**src/rtl/branch_predictor_bht.sv**
```systemverilog
// Fetch-stage branch predictor: JAL/B-type immediate decode plus a PC-indexed table of saturating counters.
// Optional BHT_BTFN_FALLBACK_EN adds per-entry valid bits with backward-taken/forward-not-taken fallback.

`ifndef J_JAL
`define J_JAL 7'b1101111
`endif
`ifndef B_TYPE
`define B_TYPE 7'b1100011
`endif

module branch_predictor_bht #(
  parameter int INDEX_BITS = 6,
  parameter int CTR_BITS   = 2,
  parameter int STAT_BITS  = 32
) (
  input  logic                 clk,
  input  logic                 reset,
  input  logic [31:0]          instruction,
  input  logic [31:0]          PC,
  output logic [31:0]          PC_predict,
  output logic                 predict_taken,
  input  logic                 update_valid,
  input  logic [31:0]          update_pc,
  input  logic                 update_taken,
  input  logic                 update_mispredict,
  output logic [STAT_BITS-1:0] stat_branches,
  output logic [STAT_BITS-1:0] stat_mispredicts
);

  localparam int ENTRIES = 2 ** INDEX_BITS;
  localparam logic [CTR_BITS-1:0] CTR_INIT = CTR_BITS'((1 << (CTR_BITS - 1)) - 1);
  localparam logic [CTR_BITS-1:0] CTR_MAX  = '1;
  localparam logic [CTR_BITS-1:0] CTR_ONE  = CTR_BITS'(1);
  localparam logic [STAT_BITS-1:0] STAT_MAX = '1;
  localparam logic [STAT_BITS-1:0] STAT_ONE = STAT_BITS'(1);

  logic [CTR_BITS-1:0]   ctr_q [ENTRIES];
  logic [CTR_BITS-1:0]   ctr_d [ENTRIES];
  logic [STAT_BITS-1:0]  stat_branches_q, stat_branches_d;
  logic [STAT_BITS-1:0]  stat_mispredicts_q, stat_mispredicts_d;
  logic [INDEX_BITS-1:0] lookup_idx;
  logic [INDEX_BITS-1:0] update_idx;
  logic [31:0]           uj_imm;
  logic [31:0]           sb_imm;
  logic                  table_taken;
  logic                  unused_update_pc_bits;

  assign lookup_idx = PC[INDEX_BITS+1:2];
  assign update_idx = update_pc[INDEX_BITS+1:2];
  assign unused_update_pc_bits = ^{update_pc[31:INDEX_BITS+2], update_pc[1:0]};

  assign uj_imm = {{11{instruction[31]}}, instruction[31], instruction[19:12],
                   instruction[20], instruction[30:21], 1'b0};
  assign sb_imm = {{19{instruction[31]}}, instruction[31], instruction[7],
                   instruction[30:25], instruction[11:8], 1'b0};

`ifdef BHT_BTFN_FALLBACK_EN
  logic [ENTRIES-1:0] valid_q, valid_d;

  // Untrained entries fall back to the static direction heuristic.
  assign table_taken = valid_q[lookup_idx] ? ctr_q[lookup_idx][CTR_BITS-1] : sb_imm[31];

  always_comb begin
    valid_d = valid_q;
    if (update_valid) valid_d[update_idx] = 1'b1;
  end

  always_ff @(posedge clk) begin
    if (reset) valid_q <= '0;
    else       valid_q <= valid_d;
  end
`else
  assign table_taken = ctr_q[lookup_idx][CTR_BITS-1];
`endif

  always_comb begin
    PC_predict    = PC + 32'd4;
    predict_taken = 1'b0;
    case (instruction[6:0])
      `J_JAL: begin
        PC_predict    = PC + uj_imm;
        predict_taken = 1'b1;
      end
      `B_TYPE: begin
        if (table_taken) begin
          PC_predict    = PC + sb_imm;
          predict_taken = 1'b1;
        end
      end
      default: ;
    endcase
  end

  // Counters saturate at both ends; the lookup above always sees the pre-update value.
  always_comb begin
    ctr_d = ctr_q;
    if (update_valid) begin
      if (update_taken) begin
        if (ctr_q[update_idx] != CTR_MAX) ctr_d[update_idx] = ctr_q[update_idx] + CTR_ONE;
      end else begin
        if (ctr_q[update_idx] != '0) ctr_d[update_idx] = ctr_q[update_idx] - CTR_ONE;
      end
    end
  end

  always_comb begin
    stat_branches_d    = stat_branches_q;
    stat_mispredicts_d = stat_mispredicts_q;
    if (update_valid) begin
      if (stat_branches_q != STAT_MAX) stat_branches_d = stat_branches_q + STAT_ONE;
      if (update_mispredict && (stat_mispredicts_q != STAT_MAX))
        stat_mispredicts_d = stat_mispredicts_q + STAT_ONE;
    end
  end

  always_ff @(posedge clk) begin
    if (reset) begin
      for (int i = 0; i < ENTRIES; i++) ctr_q[i] <= CTR_INIT;
      stat_branches_q    <= '0;
      stat_mispredicts_q <= '0;
    end else begin
      ctr_q              <= ctr_d;
      stat_branches_q    <= stat_branches_d;
      stat_mispredicts_q <= stat_mispredicts_d;
    end
  end

  assign stat_branches    = stat_branches_q;
  assign stat_mispredicts = stat_mispredicts_q;

endmodule

```
**config.mk**
```make
export PLATFORM = ihp-sg13g2
export DESIGN_NAME = branch_predictor_bht
export DESIGN_NICKNAME = d
export VERILOG_FILES = /design/src/rtl/branch_predictor_bht.sv
export SDC_FILE = /design/constraint.sdc
export NUM_CORES = 1
export LEC_CHECK = 0
export BUFFER_PORTS_ARGS = -buffer_cell sg13g2_buf_2
export CORE_ASPECT_RATIO = 2
export CORE_MARGIN = 35
export CORE_UTILIZATION = 52
export CTS_CLUSTER_DIAMETER = 40
export DETAILED_ROUTE_END_ITERATION = 8
export PLACE_DENSITY = 0.85
export SLEW_MARGIN = 20
export SYNTH_ARGS = -nofsm -noshare
export SYNTH_HDL_FRONTEND = slang
export SYNTH_SLANG_ARGS = --single-unit
```
**constraint.sdc**
```tcl
create_clock -name clk -period 7.61 [get_ports clk]
set_clock_uncertainty 0.05 [all_clocks]
set_input_delay 1.522 -clock clk [delete_from_list [all_inputs] [get_ports clk]]
set_output_delay 1.522 -clock clk [all_outputs]
set_load 0.1 [all_outputs]
```
-- Yosys cells after proc, flatten, opt, wreduce, memory -nomap -nowiden
Index checks and enable logic that the tools add are counted.
- register bits: 192
- bits in latches: 0
- bits in writable memories: 0
- bits in read-only memories: 0
- bits of input ports: 101
- output and inout bits: 97
- logic and storage cells: 108
- memories kept: 0
- add/sub/neg operators: 7
- multipliers: 0
- div/mod/pow operators: 0
- magnitude comparators: 3
- equal/unequal tests: 6
- shift operators: 0
- mux-type cells: 17
- bitwise gates (word level): 2
- reduce and logical (&&, ||, !) cells: 7
- operators by type and width (kind ; count):
    $mux W128 ; 3
    $bwmux W128 ; 2
    $add A32 B1 Y32 const B ; 2
    $add A32 B32 Y32 ; 2
    $ne A32 B32 Y1 const B ; 2
    $pmux W32 S2 ; 1
    $add A32 B3 Y32 const B ; 1
    $mux W32 ; 1
    $bmux W2 S6 ; 2
    $eq A7 B7 Y1 const B ; 2
    $ge A7 B7 Y1 const B ; 2
    $not A6 Y7 ; 2
    $demux W2 S6 ; 1
    $mux W2 ; 5
    $lt A7 B1 Y1 const B ; 1
    $reduce_and A2 Y1 ; 2
    $reduce_bool A2 Y1 ; 2
    $reduce_and A3 Y1 ; 1
    $add A2 B1 Y2 const B ; 1
    $logic_and A1 B1 Y1 ; 2
    $ne A2 B1 Y1 const B ; 1
    $ne A2 B2 Y1 const B ; 1
    $pmux W1 S2 ; 1
    $sub A2 B1 Y2 const B ; 1
    $mux W1 ; 1

-- Depth between registers and ports, before layout
Gate-level depths: netlist (run 1).
- depth in word-level cells: 8
- depth in mapped cells: 17
- gate-level depth less buffers: 11

-- Least setup slack after synthesis (run 1)
No wires, ideal clock.
- path type: input to output
- start point: input PC[4]
- end point: output PC_predict[21]
- data arrival time: 3894 ps
- required time: 6038 ps
- setup slack: 2144 ps
- cell stages on the path: 15
- buffers on the path: 5
- path through: buf_8 -> buf_8 -> mux4_1 -> mux4_1 -> mux2_1 -> nand3b_1 -> a21oi_1 -> buf_4 -> nor2_1 -> buf_4 -> inv_2 -> buf_2 -> o21ai_1 -> a22oi_1 -> nand4_1
- word-level cells in the longest chain between the ends: 6
- elaborated cells between the ends (all ways): 9
- those cells by class: add/sub: 3; mux: 5; bitwise: 1
- RTL lines (what ; line ; RTL):
    start, declared ; 19 ; input logic [31:0] PC,
    parallel branches: the longest is 5 deep, another holds $add A32 B3 Y32 ; -- ;
    $pmux W32 S2 (*) ; 79 ; case (instruction[6:0])
    end, declared ; 20 ; output logic [31:0] PC_predict,
Mark *: on every way between the ends. The select of a mux whose other input is x is not followed.

-- Worst setup path after layout (run 1)
- start point: input PC[2]
- end point: output PC_predict[22]
Same word-level chain as after synthesis.

==> results of run 1 <==
routing by layer:
metal	vias to the layer above	wire, µm
Metal3	1154	25400
Metal5	-	21
Metal2	6785	33200
Metal4	6	10600
Metal1	7123	-
final timing paths:
kind / start / to / slack [ns] / cells after the start
min reg2reg: stat_mispredicts[11] / stat_mispredicts[11] / 0.26 / 2
max: PC[2] / PC_predict[22] / 1.49 / 16
min: stat_mispredicts[11] / stat_mispredicts[11] / 0.26 / 2
max reg2reg: ctr_q[32] / ctr_q[72] / 5.03 / 11
cell type report:
class                           instances  area, µm²
Fill cell                            2821      21900
Tie cell                              192       1390
Sequential cell                       192       9410
Inverter                               50        298
Multi-Input combinational cell       1409      15500
Clock buffer                           49       2220
Timing Repair Buffer                  329       2700
power groups by stage:
stage	sequential (W)	clock [W]	combinational, W
3_5_place_dp	0.00134	0	0.000322
6_report	0.00133	0.00129	0.000330
5_1_grt	0.00133	0.00135	0.000356
2_1_floorplan	0.00134	0	0.000270
3_3_place_gp	0.00134	0	0.000315
4_1_cts	0.00133	0.00130	0.000324
sequential cells by signal (all words and copies together), names as in the netlist:
name and count:
stat_branches 32, stat_mispredicts 32, ctr_q 128
cells by family after synthesis:
group | share of synthesized area
muxes | 0.105
other | 0.000259
xor gates and xnor gates | 0.0646
DFF | 0.335
buffers and inverters | 0.113
and+or+nand+nor | 0.253
AOI/OAI and AO/OA | 0.130
per-stage QoR:
stage | cell area, µm² | total power (W)
final | 31500 | 0.00295
after global routing | 31500 | 0.00303
after CTS | 31500 | 0.00296
after detailed placement | 29300 | 0.00166
after global placement | 29300 | 0.00165
after floorplan | 29500 | 0.00161
cell usage after synthesis (4+ instances only):
cell type,n,area (µm²)
nor2_1,209,1520
dfrbpq_1,192,9410
nand2_1,153,1110
a21oi_1,122,1110
mux2_1,108,1960
buf_1,106,769
nor3_1,102,925
o21ai_1,85,771
or2_1,74,671
xnor2_1,65,943
xor2_1,60,871
a22oi_1,58,629
buf_2,53,481
a221oi_1,50,726
nand3_1,47,426
buf_8,44,1040
inv_1,44,240
and2_1,40,363
a21o_1,30,381
nand4_1,29,316
buf_4,28,406
nand2b_1,26,236
mux4_1,24,914
nor2b_1,24,218
nand2_2,19,207
and3_1,17,216
or4_1,15,218
nand3b_1,10,127
and4_1,7,102
nor2_2,7,76.2
nor3_2,7,114
nor4_1,6,65.3
nor4_2,5,109
buf_16,4,181
inv_2,4,29.0
critical path, cell delays in order:
cell and delay, ns:
buf_2 0.16, buf_2 0.24, buf_1 0.26, mux4_1 0.24, mux4_1 0.22, mux2_1 0.13, nand3b_1 0.11, a21oi_1 0.11
buf_1 0.24, buf_1 0.23, buf_1 0.25, buf_1 0.23, a221oi_1 0.13, a21o_1 0.14, o21ai_1 0.05, buf_2 0.25
==> flow_metrics.py, run 1 <==
metrics = {
    "critical_path": {
        "crit_type": "input port to output pin",
        "cp.arrival_ns": 4.55,
        "startpoint_type": "input port",
        "cp.required_ns": 6.04,
        "cp_max_fo": 8,
        "end_kind": "output pin",
    },
    "route": {
        "drt-initial-drc-count": 1463,
        "dr_total_vias": 15100,
        "drc": 0,
        "detailedRoute.firstPassIterationCount": 5,
        "wirelength_um": 69200,
        "routed_via_density": 6.78,
        "drtAntennaViolNets": 0,
        "wl_per_cell_um": 31.2,
    },
    "global_routing": {
        "grt_usage": 0.0955,
        "grtUsagemetal4": 0.0274,
        "grt_max_degree": 17,
        "top_usage_layer": "Metal2",
        "antenna_found_initial": 0,
        "overflow": 0,
        "grt_pass1_vias": 14000,
        "metal3_usage": 0.121,
        "metal2_usage": 0.249,
        "grt_pass1_wl_um": 103000,
    },
    "power_and_ir_drop": {
        "sw_frac_of_total": 0.200,
        "p_switching_w": 0.000589,
        "peakVddDrop_mv": 1.44,
        "p_leak_nw": 1550,
        "p_seq_frac": 0.451,
        "power.share.clock": 0.438,
        "pwr_density_cell_nw_per_um2": 93.7,
        "p_int_w": 0.00236,
        "combPwrFrac": 0.112,
    },
    "sta": {
        "worstMarginPinSlew_ns": 0.637,
        "finalSetupViolCount": 0,
        "period_share": 0.804,
        "rsz0062_at_grt": "no",
        "fanout_violations": 1,
        "finalCriticalPeriod_ns": 6.12,
        "slew_viol_final": 0,
        "fmax_ghz": 0.163,
        "max-slew-margin-rel": 0.746,
        "setup_ws_ns": 1.49,
        "whs_ns": 0.257,
        "setup_tns_ns": 0,
        "hold_viol": 0,
    },
    "clock_network": {
        "cts_hold_buf": 0,
        "clkSinkCount": 192,
        "ctsResizeCount": 0,
        "worstSkewPairLatency_ns": 0.30,
        "cts.htree.levels": 5,
        "cts_tree": "done",
        "ctsLongestPathBuffers": 3,
        "root_buffer": "buf_16",
        "cts_setup_buffers": 0,
        "cts_inserted_buffers": 49,
        "path_clk_slew_ns": 0.02,
    },
    "placement": {
        "dp_hpwl_um": 56900,
        "gp_congestion": 0.540,
        "dpl.cell_count": 2172,
        "io_buffers": 169,
        "post-place-ws_ns": 1.49,
    },
    "synth": {
        "synth_cell_type_count": 44,
        "netlist_area_um2": 28100,
        "yosysSeqAreaShare": 0.335,
        "syn_inst": 1887,
        "synth_warnings": 1,
        "synth_seq_cells": 192,
        "avgSynthCellArea_um2": 14.9,
        "synth_flop_cell": "dfrbpq_1",
    },
    "final_layout": {
        "syn_to_final_growth_pct": 12.2,
        "drive_gt1_frac": 0.122,
        "postLayoutCoreUtil": 0.590,
        "finalNonFillerCells": 2221,
        "nets": 2324,
        "final_cell_mix": "nor2_1 (209), dfrbpq_1 (192), tiehi (192), buf_2 (170), buf_1 (159)",
        "layout_commonest_cell": "nor2_1",
        "diodes": 0,
    },
    "floorplan": {
        "io_pins": 198,
        "initial_core_util": 0.526,
        "tap_cells": 0,
        "die_h_um": 399,
        "dieArea_um2": 93400,
        "rows": 86,
        "core_area_um2": 53400,
        "die_w_um": 234,
    },
    "run_status": {
        "violations": "fanout limit",
        "status": "finished, violations left",
    },
    "job": {
        "cap_viol_max_count": 0,
    },
    "worst_hold_path": {
        "hp-class": "flop to flop",
    },
}
Power figures use the tool's default switching activity.
==> inputs of run 2 (changes only) <==
==> constraint.sdc (replaced) <==
create_clock -name clk -period 5.9 [get_ports clk]
set_clock_uncertainty 0.05 [all_clocks]
set_input_delay 1.18 -clock clk [delete_from_list [all_inputs] [get_ports clk]]
set_output_delay 1.18 -clock clk [all_outputs]
set_load 0.1 [all_outputs]
==> run 2 against run 1 <==
  * The run still ends with fanout limit unresolved
  * Count of clock-buffer cells in the layout stayed put
  * Critical path depth is 1 lower
  * Total power is 29% higher
  * Design area is 0.16% higher
  * Sequential share of layout area hardly changed
  * Die area stayed put
  * Sequential cell count stayed put
  * Cell count hardly changed
  * Utilization is 0.092 points higher
  * Critical path type unchanged
  * Largest power group unchanged
  * Highest routed layer unchanged
==> flow_metrics.py, run 2 (synthesis gave the netlist of run 1 again) <==
metrics = {
    "run_status": {
        "status": "finished, violations left",
        "violations": "fanout limit",
    },
    "sta": {
        "finalSetupViolCount": 0,
        "worstMarginPinSlew_ns": 0.785,
        "fmax_ghz": 0.193,
        "setup_tns_ns": 0,
        "finalCriticalPeriod_ns": 5.18,
        "max-slew-margin-rel": 0.687,
        "fanout_violations": 1,
        "slew_viol_final": 0,
        "hold_viol": 0,
        "period_share": 0.878,
        "rsz0062_at_grt": "no",
        "setup_ws_ns": 0.722,
    },
    "power_and_ir_drop": {
        "pwr_density_cell_nw_per_um2": 121,
        "p_leak_nw": 1550,
        "p_total_w": 0.00381,
        "peakVddDrop_mv": 4.58,
    },
    "route": {
        "detailedRoute.firstPassIterationCount": 5,
        "routed_via_density": 6.84,
        "wl_metal2_um": 33800,
        "metal3WireLength_um": 25700,
        "wirelength_um": 70000,
        "wl_per_cell_um": 31.5,
        "dr_total_vias": 15200,
        "drtAntennaViolNets": 0,
        "wl_metal4_um": 10400,
        "drc": 0,
        "drt-initial-drc-count": 1444,
    },
    "global_routing": {
        "metal2_usage": 0.255,
        "top_usage_layer": "Metal2",
        "antenna_found_initial": 0,
        "grt_pass1_wl_um": 104000,
        "grt_pass1_vias": 14000,
        "grt_usage": 0.0968,
        "grt_max_degree": 17,
        "grtUsagemetal4": 0.0250,
        "overflow": 0,
        "metal3_usage": 0.123,
    },
    "clock_network": {
        "cts_tree": "done",
        "cts_hold_buf": 0,
        "cts_setup_buffers": 0,
        "ctsLongestPathBuffers": 3,
        "worstSkewPairLatency_ns": 0.29,
        "root_buffer": "buf_16",
        "path_clk_slew_ns": 0.02,
        "cts_inserted_buffers": 49,
        "cts.htree.levels": 5,
        "ctsResizeCount": 0,
        "clkSinkCount": 192,
    },
    "floorplan": {
        "die_h_um": 399,
        "initial_core_util": 0.526,
        "rows": 86,
        "dieArea_um2": 93400,
        "die_w_um": 234,
        "tap_cells": 0,
        "core_area_um2": 53400,
        "io_pins": 198,
    },
    "job": {
        "cap_viol_max_count": 0,
    },
    "final_layout": {
        "final_cell_mix": "nor2_1 (209), dfrbpq_1 (192), tiehi (192), buf_2 (172), buf_1 (157)",
        "diodes": 0,
        "n_fill_cell": 2814,
        "top_register": "ctr_q",
        "nets": 2325,
        "largest_reg_flops": 128,
        "layout_commonest_cell": "nor2_1",
        "drive_gt1_frac": 0.124,
        "syn_to_final_growth_pct": 12.4,
    },
    "placement": {
        "post-place-ws_ns": 0.778,
        "io_buffers": 169,
        "gp_congestion": 0.537,
        "dp_hpwl_um": 57600,
    },
    "worst_hold_path": {
        "hp-class": "flop to flop",
    },
    "critical_path": {
        "cp.arrival_ns": 3.95,
        "cp.required_ns": 4.67,
        "crit_type": "input port to output pin",
        "end_kind": "output pin",
        "startpoint_type": "input port",
        "cp_max_fo": 8,
    },
}
==> run 2: cell types whose count changed in the layout (fill, tap and decap cells not counted) <==
cell,before,now
buf_1,159,157
buf_16,49,50
buf_2,170,172
==> run 2: cell type report <==
class / count / area [µm²] / share of cell area
Timing Repair Buffer: 330 / 2750 / 0.0870
Clock buffer: 49 / 2220 / 0.0705
Inverter: 50 / 298 / 0.00943
Multi-Input combinational cell: 1409 / 15500 / 0.491
Tie cell: 192 / 1390 / 0.0442
Sequential cell: 192 / 9410 / 0.298
==> run 2: worst paths after layout <==
kind / startpoint / endpoint / slack [ns] / cells after the start
worst max-delay path: PC[2] / PC_predict[25] / 0.72 / 15
worst min-delay path: stat_branches[18] / stat_branches[18] / 0.26 / 2
worst max register to register: ctr_q[36] / ctr_q[18] / 3.05 / 12
worst min register to register: stat_branches[18] / stat_branches[18] / 0.26 / 2
==> run 2: power breakdown <==
part / internal [W] / total (W) / switching, W
Clock: 0.00120 / 0.00167 / 0.000463
Sequential: 0.00171 / 0.00172 / 0.00000429
Combinational: 0.000134 / 0.000428 / 0.000294
Total: 0.00305 / 0.00381 / 0.000762
==> run 2: stage by stage <==
stage               cell area, µm²   util  hold WS (ns)  std cells
finish                       31500  0.591         0.256       2222
global route                 31500  0.591         0.268       2222
CTS                          31500  0.591         0.256       2222
detailed placement           29300  0.550         0.249       2173
global placement             29300  0.550         0.241       2173
floorplan                    29500      -         0.229       2078
==> run 2: layer usage <==
metal | vias to the layer above | share of wire
Metal1 | 7133 | -
Metal2 | 6899 | 0.48
Metal3 | 1160 | 0.37
Metal4 | 16 | 0.15
Metal5 | - | 0.00070
==> run 2: worst max-delay path, cell delays in order <==
cell      delay (ns)
buf_2           0.12
buf_1           0.36
mux4_1          0.33
mux4_1          0.27
mux2_1          0.15
nand3b_1        0.06
a21oi_1         0.11
nor2_1          0.35
inv_2           0.22
buf_1           0.22
nor2_1          0.10
a21oi_1         0.05
a22oi_1         0.10
a21o_1          0.10
buf_2           0.22
==> inputs of run 3 (changes only) <==
--- a/config.mk
+++ b/config.mk
@@ -12,7 +12,6 @@
 export CTS_CLUSTER_DIAMETER = 40
 export DETAILED_ROUTE_END_ITERATION = 8
 export PLACE_DENSITY = 0.85
-export SLEW_MARGIN = 20
 export SYNTH_ARGS = -nofsm -noshare
 export SYNTH_HDL_FRONTEND = slang
 export SYNTH_SLANG_ARGS = --single-unit
==> constraint.sdc (replaced) <==
create_clock -name clk -period 5.9 [get_ports clk]
set_clock_uncertainty 0.05 [all_clocks]
set_input_delay 0.295 -clock clk [delete_from_list [all_inputs] [get_ports clk]]
set_output_delay 0.295 -clock clk [all_outputs]
set_load 0.1 [all_outputs]
==> run 3 against run 2 <==
  * The run still ends with fanout limit unresolved
  * Wire length fell by 0.78%
  * Cell count about the same
  * Non-clock buffer count decreased by 2
  * Via count is 0.24% lower
  * Register-to-register slack improved by 0.09 ns
  * Utilization shrank 0.11 points
  * Total power hardly changed
  * Critical path depth stayed put
  * Design area is 0.18% lower
  * Worst hold slack got worse by 0.13 ns
  * Fmax grew 49%
  * Critical path type unchanged
  * Largest power group unchanged
==> flow_metrics.py, run 3 (synthesis gave the netlist of run 1 again) <==
metrics = {
    "critical_path": {
        "cp_max_fo": 8,
        "critPathTopFamily": "buffers and inverters",
        "crit_buf_inv": 6,
        "cp.required_ns": 5.56,
        "rrSetupSlack_ns": 3.14,
        "r2r-end": "ctr_q[7]",
        "cp_common_cell": "buf_1",
        "startpoint_type": "input port",
        "crit_type": "input port to output pin",
        "cp_num_cells": 15,
        "r2r_start": "ctr_q[32]",
        "crit_start": "PC[2]",
        "cp.arrival_ns": 3.13,
        "max_stage_delay_ns": 0.40,
        "endpoint": "PC_predict[11]",
        "crit_slowest_cell": "buf_1",
        "end_kind": "output pin",
        "critical_path.cell_chain": "buf_2, buf_1, mux4_1, mux4_1, mux2_1, nand3b_1, a21oi_1, nor2_1, buf_1, buf_1, buf_1, a22oi_1, a21oi_1, a21o_1, buf_2",
        "r2r_cells": 15,
    },
    "power_and_ir_drop": {
        "p_leak_nw": 1560,
        "sw_frac_of_total": 0.200,
        "pwr_density_cell_nw_per_um2": 121,
        "combPwrFrac": 0.112,
        "p_seq_frac": 0.451,
        "power.share.clock": 0.437,
        "p_total_w": 0.00381,
        "peakVddDrop_mv": 3.39,
        "p_int_w": 0.00305,
        "p_switching_w": 0.000760,
    },
    "final_layout": {
        "seq_area_um2": 9410,
        "multi_input_area_um2": 15500,
        "n_fill_cell": 2793,
        "top_register": "ctr_q",
        "largest_reg_flops": 128,
        "diodes": 0,
        "final_cell_mix": "nor2_1 (209), dfrbpq_1 (192), tiehi (192), buf_2 (169), buf_1 (159)",
        "layout_commonest_cell": "nor2_1",
        "drive_gt1_frac": 0.122,
        "nets": 2323,
        "syn_to_final_growth_pct": 12.2,
    },
    "route": {
        "drc": 0,
        "drt-initial-drc-count": 1472,
        "wirelength_um": 69500,
        "drtAntennaViolNets": 0,
        "detailedRoute.firstPassIterationCount": 5,
        "routed_via_density": 6.83,
        "dr_total_vias": 15200,
        "wl_per_cell_um": 31.3,
    },
    "clock_network": {
        "clkSinkCount": 192,
        "ctsLongestPathBuffers": 3,
        "cts_tree": "done",
        "cts_hold_buf": 0,
        "cts.htree.levels": 5,
        "cts_setup_buffers": 0,
        "path_clk_slew_ns": 0.02,
        "ctsResizeCount": 0,
        "cts_inserted_buffers": 49,
        "root_buffer": "buf_16",
        "worstSkewPairLatency_ns": 0.30,
    },
    "global_routing": {
        "antenna_found_initial": 0,
        "grt_pass1_wl_um": 103000,
        "overflow": 0,
        "grt_usage": 0.0960,
        "grt_max_degree": 17,
        "grt_pass1_vias": 13900,
    },
    "floorplan": {
        "core_area_um2": 53400,
        "tap_cells": 0,
        "initial_core_util": 0.526,
        "io_pins": 198,
        "die_h_um": 399,
        "rows": 86,
        "die_w_um": 234,
        "dieArea_um2": 93400,
    },
    "placement": {
        "gp_congestion": 0.546,
        "io_buffers": 169,
        "dp_hpwl_um": 57300,
        "post-place-ws_ns": 2.34,
    },
    "sta": {
        "finalCriticalPeriod_ns": 3.47,
        "fanout_violations": 1,
        "hold_viol": 0,
        "finalSetupViolCount": 0,
        "slew_viol_final": 0,
        "max-slew-margin-rel": 0.766,
        "period_share": 0.589,
        "setup_ws_ns": 2.43,
        "rsz0062_at_grt": "no",
        "worstMarginPinSlew_ns": 0.586,
        "fmax_ghz": 0.288,
        "setup_tns_ns": 0,
    },
    "worst_hold_path": {
        "hp-class": "input port to flop",
        "min_from": "reset",
    },
    "run_status": {
        "status": "finished, violations left",
        "violations": "fanout limit",
    },
    "job": {
        "cap_viol_max_count": 0,
    },
}
-- run 3: power by group through the flow --
| stage | clock network (W) | logic (W) | registers (W) |
|---|---|---|---|
| finish | 0.00167 | 0.000427 | 0.00172 |
| global route | 0.00173 | 0.000459 | 0.00172 |
| floorplan | 0 | 0.000349 | 0.00173 |
| global placement | 0 | 0.000406 | 0.00173 |
| CTS | 0.00168 | 0.000418 | 0.00172 |
| detailed placement | 0 | 0.000416 | 0.00173 |
-- run 3: stage by stage --
| step | util | hold slack (ns) | area (µm²) | instances |
|---|---|---|---|---|
| after CTS | 0.590 | 0.102 | 31500 | 2220 |
| final | 0.590 | 0.130 | 31500 | 2220 |
| after detailed placement | 0.548 | 0.252 | 29300 | 2171 |
| after global placement | 0.548 | 0.239 | 29300 | 2171 |
| after global routing | 0.590 | 0.111 | 31500 | 2220 |
| after floorplan | - | 0.229 | 29500 | 2078 |
-- run 3: worst min-delay path by stage --
stage,to,slack [ns],cells past startpoint
final,stat_mispredicts[4],0.13,2
after detailed placement,ctr_q[83],0.25,2
after floorplan,ctr_q[49],0.23,2
after global placement,stat_branches[18],0.24,2
after global routing,stat_mispredicts[4],0.11,2
after CTS,stat_mispredicts[4],0.10,2
-- run 3: layer usage --
metal	wire length, µm	vias to the layer above	GRT usage
Metal5	46	-	0
Metal4	10900	17	0.0233
Metal3	25500	1155	0.122
Metal2	33000	6875	0.254
Metal1	-	7124	-
-- run 3: layout make-up --
type,instances,area share
tie cells,192,0.0443
multi-input cells,1409,0.492
repair buffers,328,0.0853
flip-flops and latches,192,0.299
clock buffers,49,0.0706
inverters,50,0.00945
